[config.mk]
export PLATFORM = asap7
export DESIGN_NAME = matmul_ctrl_module
export DESIGN_NICKNAME = d
export VERILOG_FILES = /design/src/rtl/matmul_ctrl_module.sv
export SDC_FILE = /design/constraint.sdc
export NUM_CORES = 1
export LEC_CHECK = 0
export BUFFER_PORTS_ARGS = -buffer_cell BUFx2_ASAP7_75t_R
export CAP_MARGIN = 10
export CORE_UTILIZATION = 40
export CORNER = TC
export DETAILED_ROUTE_END_ITERATION = 6
export GPL_TIMING_DRIVEN = 0
export PLACE_DENSITY = 0.7
export SLEW_MARGIN = 20
export SYNTH_ARGS = -nofsm -noshare
export SYNTH_HDL_FRONTEND = slang
export SYNTH_SLANG_ARGS = --single-unit
[constraint.sdc]
# times in ps, capacitances in fF
create_clock -name clk_i -period 364 [get_ports clk_i]
set_input_delay 54.6 -clock clk_i [delete_from_list [all_inputs] [get_ports clk_i]]
set_output_delay 54.6 -clock clk_i [all_outputs]
set_load 1 [all_outputs]
[src/rtl/matmul_ctrl_module.sv]
// Sequencer for the systolic matmul array: latches dimensions, clears the array,
// runs it for N+K+M+1 cycles, then captures a masked copy of the result and flags.
module matmul_ctrl_module #(
  parameter  int DATA_WIDTH = 8,
  parameter  int BUS_WIDTH  = 16,
  localparam int MAX_DIM    = BUS_WIDTH / DATA_WIDTH,
  localparam int SLOTS      = MAX_DIM * MAX_DIM,
  localparam int EW         = 2 * DATA_WIDTH
) (
  input  logic                  clk_i,
  input  logic                  rst_i,
  input  logic                  go_i,
  input  logic [1:0]            n_dim_i,
  input  logic [1:0]            k_dim_i,
  input  logic [1:0]            m_dim_i,
  input  logic [SLOTS*EW-1:0]   c_matrix_i,
  input  logic [SLOTS-1:0]      flags_i,
  output logic                  array_rst_no,
  output logic                  array_start_o,
  output logic [1:0]            n_dim_o,
  output logic [1:0]            k_dim_o,
  output logic [1:0]            m_dim_o,
  output logic [SLOTS*EW-1:0]   c_result_o,
  output logic [SLOTS-1:0]      flags_o,
  output logic                  busy_o,
  output logic                  done_o,
  output logic                  err_o
);

  localparam int CNT_W = $clog2(3 * MAX_DIM + 2);

  typedef enum logic [2:0] {
    S_IDLE,
    S_CLEAR,
    S_RUN,
    S_CAPTURE,
    S_DONE
  } state_t;

  state_t              r_state;
  logic [CNT_W-1:0]    r_cnt;
  logic [CNT_W-1:0]    r_last;
  logic [1:0]          r_n;
  logic [1:0]          r_k;
  logic [1:0]          r_m;
  logic                r_start;
  logic                r_busy;
  logic                r_done;
  logic                r_err;
  logic [SLOTS*EW-1:0] r_c;
  logic [SLOTS-1:0]    r_f;

  logic                w_dims_ok;
  logic [SLOTS*EW-1:0] w_c_masked;
  logic [SLOTS-1:0]    w_f_masked;

  function automatic logic dim_ok(input logic [1:0] d);
    return (d != 2'd0) && (int'(d) <= MAX_DIM);
  endfunction

  assign w_dims_ok = dim_ok(n_dim_i) && dim_ok(k_dim_i) && dim_ok(m_dim_i);

  // Slot s holds element (row s%MAX_DIM, col s/MAX_DIM); rows >= N and cols >= M are zeroed.
  always_comb begin
    w_c_masked = c_matrix_i;
    w_f_masked = flags_i;
    for (int s = 0; s < SLOTS; s++) begin
      if ((s % MAX_DIM) >= int'(r_n) || (s / MAX_DIM) >= int'(r_m)) begin
        w_c_masked[s*EW +: EW] = '0;
        w_f_masked[s]          = 1'b0;
      end
    end
  end

  always_ff @(posedge clk_i or posedge rst_i) begin
    if (rst_i) begin
      r_state <= S_IDLE;
      r_cnt   <= '0;
      r_last  <= '0;
      r_n     <= 2'd0;
      r_k     <= 2'd0;
      r_m     <= 2'd0;
      r_start <= 1'b0;
      r_busy  <= 1'b0;
      r_done  <= 1'b0;
      r_err   <= 1'b0;
      r_c     <= '0;
      r_f     <= '0;
    end else begin
      r_done <= 1'b0;
      case (r_state)
        S_IDLE: begin
          if (go_i) begin
            if (w_dims_ok) begin
              r_n     <= n_dim_i;
              r_k     <= k_dim_i;
              r_m     <= m_dim_i;
              // Counter runs 0..N+K+M, i.e. N+K+M+1 start cycles.
              r_last  <= CNT_W'(n_dim_i) + CNT_W'(k_dim_i) + CNT_W'(m_dim_i);
              r_busy  <= 1'b1;
              r_err   <= 1'b0;
              r_state <= S_CLEAR;
            end else begin
              r_err <= 1'b1;
            end
          end
        end
        S_CLEAR: begin
          r_cnt   <= '0;
          r_start <= 1'b1;
          r_state <= S_RUN;
        end
        S_RUN: begin
          if (r_cnt == r_last) begin
            r_start <= 1'b0;
            r_state <= S_CAPTURE;
          end else begin
            r_cnt <= r_cnt + 1'b1;
          end
        end
        S_CAPTURE: begin
          r_c     <= w_c_masked;
          r_f     <= w_f_masked;
          r_done  <= 1'b1;
          r_busy  <= 1'b0;
          r_state <= S_DONE;
        end
        S_DONE: begin
          r_state <= S_IDLE;
        end
        default: begin
          r_state <= S_IDLE;
        end
      endcase
    end
  end

  // The array's own clear follows rst_i asynchronously as well as the CLEAR state.
  assign array_rst_no  = ~rst_i & (r_state != S_CLEAR);
  assign array_start_o = r_start;
  assign n_dim_o       = r_n;
  assign k_dim_o       = r_k;
  assign m_dim_o       = r_m;
  assign c_result_o    = r_c;
  assign flags_o       = r_f;
  assign busy_o        = r_busy;
  assign done_o        = r_done;
  assign err_o         = r_err;

endmodule

==> Word-level counts from Yosys, hierarchy flattened <==
Cells that the tools add are included.
{ "totals": {"reg_bits": 87, "latch_bits": 0, "ramBits": 0, "rom_bits": 0, "input_bits": 77, "memories": 0} }
{ "op_classes": {"addsub": 3, "n_mul": 0, "n_div": 0, "magnitude_cmp": 7, "n_eq_ne": 9, "shifts": 0, "muxes": 21, "bitwise_logic": 2, "reduce_logical": 21} }
{ "op_table": {"columns": ["operator", "count"], "rows": [
  ["$mux W16", 4],
  ["$mux W3", 4],
  ["$pmux W3 S4", 1],
  ["$reduce_bool A2 Y1", 5],
  ["$mux W1", 9],
  ["$reduce_and A3 Y1", 3],
  ["$ge A1 B2 Y1 const A", 4],
  ["$ne A2 B2 Y1 const B", 4],
  ["$eq A3 B2 Y1 const B", 2],
  ["$le A2 B2 Y1 const B", 3],
  ["$pmux W3 S2", 1],
  ["$reduce_and A2 Y1", 3],
  ["$logic_and A1 B1 Y1", 5],
  ["$logic_or A1 B1 Y1", 4],
  ["$pmux W1 S2", 2],
  ["$add A2 B2 Y3", 1],
  ["$add A3 B1 Y3 const B", 1],
  ["$add A3 B2 Y3", 1],
  ["$eq A3 B1 Y1 const B", 1],
  ["$eq A3 B3 Y1", 1],
  ["$logic_not A3 Y1", 1],
  ["$ne A3 B1 Y1 const B", 1],
  ["$and A1 B1 Y1", 1],
  ["$not A1 Y1", 1]
]} }

==> Longest topological paths before layout <==
Gate-level depths: netlist of run 1.
{ "logic_depth": {"depth_word": 7, "mapped_depth": 9} }

==> Worst setup path before layout of run 1 <==
OpenSTA, ideal clock, no wires.
{ "synth_path": {"path_type": "register to register", "start": "register r_state[2]", "end": "register r_c[16] (netlist: c_result_o[16])", "setup_ps": 18.9, "arrival_ps": 235.3, "required_ps": 345.1, "slack_ps": 109.8, "path_stages_with_launch": 10, "path_cell_list": "DFFASRHQNx1 -> INVx1 -> OR3x1 -> BUFx6f -> INVx3 -> BUFx6f -> OA211x2 -> BUFx6f -> BUFx12f -> AO22x2"} }
{ "synth_via": {"elab_chain_cells": 1} }
{ "synth_lines": {"columns": ["item", "line_no", "rtl"], "rows": [
  ["start: declaration", "40", "state_t r_state;"],
  ["start signal: assignment", "77", "r_state <= S_IDLE;"],
  ["start signal: assignment", "102", "r_state <= S_CLEAR;"],
  ["start signal: assignment", "111", "r_state <= S_RUN;"],
  ["$eq A3 B2 Y1", "91", "case (r_state)"],
  ["end signal: assignment", "122", "r_c <= w_c_masked;"],
  ["end: declaration", "50", "logic [SLOTS*EW-1:0] r_c;"]
]} }
Every way passes these cells.
A chain may end at the register's enable or synchronous reset.

==> Worst setup path in the final report of run 1 <==
{ "layout_path": {"start": "register r_state[0]", "end": "output port array_rst_no"} }
{ "layout_via": {"elab_chain_cells": 2} }
{ "layout_lines": {"columns": ["item", "line_no", "rtl"], "rows": [
  ["$ne A3 B1 Y1", "139", "assign array_rst_no = ~rst_i & (r_state != S_CLEAR);"],
  ["$and A1 B1 Y1", "139", null],
  ["end: declaration", "18", "output logic array_rst_no,"]
]} }
Every way passes these cells.

==> impl_metrics.toml, run 1 <==
[finish]
finalInstanceArea_sq_um = 75.4
nNetsFinal = 675
drive_above_1_share = 0.404
syn_to_final_growth_pct = 37.1
final_util = 0.557
diodes = 0
nFillCells = 699

[logic_synthesis]
async_flop_share = 1.00
synth_top_flop_cell = "DFFASRHQNx1"
synth_cell_types = 27
synth_area_sq_um = 55.0
synth.most_common_cell = "INVx1"
synthTopCellsByArea = "DFFASRHQNx1 60%, AO22x1 7.4%, INVx1 7.0%, AO22x2 5.3%, AND3x1 3.7%"
avgSynthCellArea_sq_um = 0.163
synthTopCellsByCount = "88 x INVx1, 87 x DFFASRHQNx1, 31 x AO22x1, 23 x AND3x1"
ys_seq_elements = 87
yosysWarningCount = 1
ys_seq_area_frac = 0.600
synth_top_area_frac = 0.600
synth_area_leader_cell = "DFFASRHQNx1"
syn_inst = 337

[die]
io_pins = 156
chipWidth_microns = 13.7
core_area_sq_um = 135
dieArea_sq_um = 188
rows = 43
initial_core_util = 0.406
die_h_microns = 13.7

[timing]
maxSlewViolCount = 0
period_share = 0.775
finalSetupTns_ps = 0
worst_pin_slew_ps = 79.3
timing.final.setup_violations = 0
fin_ws_ps = 81.8
max_freq_mhz = 3540
rsz0062_at_grt = "no"
period_needed_ps = 282
slew_headroom = 0.752
hold_viol_final = 0
holdWs_ps = 4.16
clock_skew_ps = 4.86

[pwr]
p_sw_mw = 0.346
cellInternalPower_mw = 0.683
swShare = 0.336
power_density_mw_per_mm2 = 13700
clockPowerShare = 0.170
p_leak_nw = 52.2
combPwrFrac = 0.413
seqPwrFrac = 0.417
peakVddDrop_v = 0.00416

[routing]
drc = 0
highest_layer = "M5"
drtIter0Drc = 95
wirelength_microns = 1240
wl_per_cell_microns = 1.81
vias = 4160
drt-pass1-iter-count = 4
wl_m4_microns = 111
drt-m2-wl_microns = 460
ant_nets = 0
m3_length_microns = 570
viasPerCell = 6.06

[setup_path]
crit_type = "reg -> out"
crit_chain = "INVx1, AND3x1, NOR2x1, BUFx2"
required_ps = 309
crit_fanout = 4
crit_path_end_kind = "primary output"
max_stage_delay_ps = 72
path_buf_inv = 2
start_kind = "flip-flop"
cp_top_family = "flip-flops"
critical_path_arrival_ps = 228
slowest_stage = "DFFASRHQNx1"

[clocking]
clk-insertion-delay-late_ps = 65
cts_max_level = 3
cts.sink_count = 87
path_clk_slew_ps = 28
clk_path_buf_depth = 2
numCtsBuffers = 9
cts-resized-gates = 0
tritoncts = "built"
ctsRootBufferMaster = "BUFx4"
postCtsSetupBuffers = 0

[placed_design]
gp_congestion = 0.551
dp_hpwl_microns = 961
portBuffers = 155
place_area_sq_um = 73.2
post-place-ws_ps = 91.4

[global_routing]
grt_pass1_wl_microns = 1970
grt_overflow_total = 0
grt_start_max_net_pins = 39
grt_usage = 0.0816
grt_pass1_vias = 3986

[outcome]
outcome = "complete, no violations"

[job]
maxCapViolCount = 0

[hold_path]
holdCritPathClass = "in -> reg"
routing by layer:
layer  global-route usage  up-vias
M1                      -     1513
M2                  0.184     2241
M3                  0.151      299
M4                 0.0225      107
M5                 0.0476        0
M6                      0        0
M7                      0        -
per-stage QoR:
| stage | total power [mW] | instances |
|---|---|---|
| after floorplan | 0.704 | 423 |
| after global routing | 1.07 | 687 |
| after CTS | 1.03 | 683 |
| after global placement | 0.855 | 664 |
| after detailed placement | 0.862 | 666 |
| final | 1.03 | 687 |
sequential cells by signal (all words and copies together), names as in the netlist, 2 cells and up:
name        count
flags_o         4
m_dim_o         2
r_last          3
n_dim_o         2
r_cnt           3
r_state         3
k_dim_o         2
c_result_o     64
cell families after synthesis:
| logic type | after synthesis | synth area share |
|---|---|---|
| AO/OA/AOI/OAI | 89 | 0.198 |
| other | 1 | 0.000795 |
| buffers and inverters | 107 | 0.103 |
| XOR/XNOR | 7 | 0.0204 |
| flip-flops | 87 | 0.600 |
| AND/OR/NAND/NOR | 44 | 0.0708 |
| adder cells (fa/ha/maj) | 2 | 0.00742 |
worst register-to-register path: stages (launching register included):
cell and delay (ps):
DFFASRHQNx1 72, INVx1 13, OR3x1 30, BUFx6f 24
INVx3 11, BUFx6f 20, OA211x2 30, BUFx6f 21
BUFx12f 19, AO22x2 23
power groups by stage:
stage / combinational (mW) / clock [mW] / sequential [mW]
final: 0.425 / 0.175 / 0.429
after global routing: 0.449 / 0.185 / 0.434
after CTS: 0.427 / 0.177 / 0.429
after detailed placement: 0.424 / 0 / 0.438
after global placement: 0.418 / 0 / 0.437
after floorplan: 0.271 / 0 / 0.433
layout make-up:
class	count	area, sq um	share of cell area
Buffer	18	1.75	0.0232
Clock buffer	11	1.30	0.0172
Clock inverter	5	0.481	0.00638
Inverter	89	3.95	0.0524
Multi-Input combinational cell	142	16.3	0.216
Sequential cell	87	33.0	0.438
Tap cell	86	2.51	0.0333
Tie cell	87	3.81	0.0505
Timing Repair Buffer	162	12.3	0.163
cells in the final DEF, fill, tap and decap left out, types with 2 or more instances in the layout:
master	synthesis	routed
AND3x1	23	23
AO21x1	20	20
OR3x1	2	2
AOI21x1	3	3
INVx3	1	2
NAND2x1	3	3
BUFx3	2	2
BUFx6f	3	3
NOR2x1	6	6
AO22x1	31	31
INVx1	88	87
INVx4	0	2
OA211x2	2	2
TIEHIx1	1	87
OA21x2	9	9
INVx5	0	3
OR2x2	5	5
AO221x1	2	2
BUFx16f	0	2
AND2x2	2	2
AND4x1	3	3
BUFx4	0	9
DFFASRHQNx1	87	87
FAx1	2	2
BUFx2	12	172
AO22x2	20	20
XOR2x2	6	6
worst paths after layout:
check,from,end,slack (ps),depth (start not counted)
worst max-delay path,r_state[0],array_rst_no,82,4
worst min-delay path,c_matrix_i[18],c_result_o[18],4,2
worst max register to register,r_state[2],c_result_o[25],85,9
worst min register to register,array_start_o,array_start_o,59,1
max in group asynchronous,rst_i,c_result_o[29],272,4
min in group asynchronous,rst_i,c_result_o[19],16,3
what timing repair did:
item	4_1_cts	5_1_grt
hold endpoints to repair	12	4
hold buffers	1	4
setup endpoints to repair	0	0
Note: power is estimated with default switching activity, not from simulation.
==> run 2, diff against run 1 <==
--- a/config.mk
+++ b/config.mk
@@ -11,7 +11,7 @@
 export CORNER = TC
 export DETAILED_ROUTE_END_ITERATION = 6
 export GPL_TIMING_DRIVEN = 0
-export PLACE_DENSITY = 0.7
+export PLACE_DENSITY = 0.73
 export SLEW_MARGIN = 20
 export SYNTH_ARGS = -nofsm -noshare
 export SYNTH_HDL_FRONTEND = slang
==> constraint.sdc (replaced) <==
# times in ps, capacitances in fF
create_clock -name clk_i -period 240 [get_ports clk_i]
set_input_delay 36 -clock clk_i [delete_from_list [all_inputs] [get_ports clk_i]]
set_output_delay 36 -clock clk_i [all_outputs]
set_load 1 [all_outputs]
==> run 2 against run 1 <==
The flow now finishes with violations (negative setup slack). Critical path type is now reg -> reg. Sequential cell count stayed put. First-iteration DRC count is 20% lower. Hold slack got worse by 0.74 ps. Critical path depth increased by 2. Core utilization is 5.4 points higher. Critical endpoint is now c_result_o[31]. Register-to-register slack worse by 93 ps. Highest routed layer unchanged.
==> impl_metrics.toml, run 2 (synthesis gave the netlist of run 1 again) <==
[outcome]
outcome = "complete, but fails checks"
violations = "negative setup slack"

[finish]
syn_to_final_growth_pct = 50.3
final_cell_mix = "234 x BUFx2, 87 x DFFASRHQNx1, 87 x TIEHIx1, 85 x INVx1, 44 x AO22x2"
nNetsFinal = 759
layout_commonest_cell = "BUFx2"
final_cells = 769
largest_register_ff_count = 64
final_util = 0.610
diodes = 0
drive_above_1_share = 0.520

[hold_path]
holdPathEnd = "c_result_o[52]"
holdCritPathClass = "in -> reg"
min_from = "c_matrix_i[52]"
hold_path_depth = 3

[clocking]
ctsRootBufferMaster = "BUFx4"
numCtsBuffers = 9
cts.sink_count = 87
tritoncts = "built"
clk_path_buf_depth = 2
cts_max_level = 3
clk-insertion-delay-late_ps = 64
path_clk_slew_ps = 25

[setup_path]
crit_type = "reg -> reg"
critical_path_arrival_ps = 292
r2r_slack_ps = -7
r2r_end = "c_result_o[31]"
required_ps = 285
crit_fanout = 4
crit_path_end_kind = "flip-flop"
r2r-start = "r_state[0]"
reg2reg_depth = 6
start_kind = "flip-flop"

[die]
rows = 43
chipWidth_microns = 13.7
die_h_microns = 13.7
io_pins = 156
initial_core_util = 0.406
core_area_sq_um = 135
dieArea_sq_um = 188

[timing]
period_share = 1.03
slew_headroom = 0.680
clock_skew_ps = 4.87
timing.final.setup_violations = 19
fin_ws_ps = -7.36
holdWs_ps = 3.43
rsz0062_at_grt = "yes"
maxSlewViolCount = 0
period_needed_ps = 247
hold_viol_final = 0
worst_pin_slew_ps = 103
max_freq_mhz = 4040

[routing]
drc = 0
ant_nets = 0
wl_per_cell_microns = 1.83
viasPerCell = 6.02
drtIter0Drc = 76
wirelength_microns = 1410
vias = 4631
drt-pass1-iter-count = 4

[pwr]
p_leak_nw = 63.6
peakVddDrop_v = 0.00713
power_density_mw_per_mm2 = 19300

[global_routing]
grt_overflow_total = 0
grt_pass1_wl_microns = 2170
grt_usage = 0.0901
grt_start_max_net_pins = 38
grt_pass1_vias = 4440

[placed_design]
portBuffers = 155
dp_hpwl_microns = 977
gp_congestion = 0.560
place_inst = 666

[job]
maxCapViolCount = 0
[run 2: cell count changes in the layout (fill, tap and decap cells not counted), sizes merged]
cell	change
OA211	+1
BUF	+82
INV	-1
[run 2: power by group]
part	leakage, nW	total, mW	internal (mW)	switching [mW]
sequential	13.5	0.653	0.583	0.0695
combinational	48.6	0.725	0.397	0.328
clock	1.45	0.216	0.0786	0.137
[run 2: how the worst max path moves through the flow]
stage               startpoint              to  slack [ps]  cells after the start
global placement    r_state[2]  c_result_o[16]         -31                      9
floorplan           r_state[2]  c_result_o[16]         -14                      9
detailed placement  r_state[2]  c_result_o[16]         -35                      9
global route        r_state[2]  c_result_o[29]         -18                      7
CTS                 r_state[0]  c_result_o[31]         -15                      7
finish              r_state[0]  c_result_o[31]          -7                      6
[run 2: final cells by class]
class	count	area, sq um
Clock inverter	4	0.292
Sequential cell	87	33.0
Inverter	89	3.98
Timing Repair Buffer	248	19.3
Tap cell	86	2.51
Tie cell	87	3.81
Buffer	15	1.76
Multi-Input combinational cell	143	17.0
Clock buffer	10	0.991
Fill cell	668	52.8
[run 2: repair_timing]
item                                   in CTS  in global routing
setup buffers                              12                  0
cloned                                      4                  2
pin swaps                                  16                  4
gates resized for setup                    24                 33
hold buffers                               61                 13
setup endpoints to repair                  61                 81
endpoints found under the hold margin      88                 14
[run 2: routing by layer]
metal	wire length, microns	track usage
M7	0	0
M2	480	0.187
M4	132	0.0235
M5	98	0.0493
M3	693	0.183
M6	0	0
[run 2: per-stage QoR]
step	instance area (sq um)	power, mW	setup WS (ps)	TNS, ps
final	82.7	1.59	-7.36	-83.3
after global routing	82.7	1.66	-18.0	-687
after CTS	80.9	1.57	-15.4	-270
after detailed placement	73.2	1.31	-35.0	-1056
after global placement	72.7	1.30	-30.8	-857
after floorplan	58.8	1.07	-14.2	-142
[run 2: worst max-delay path: stages, from the launching register on]
cell         delay [ps]
DFFASRHQNx1          71
OR3x1                44
INVx3                12
BUFx6f               17
OA211x2              38
BUFx6f               23
AO22x2               21
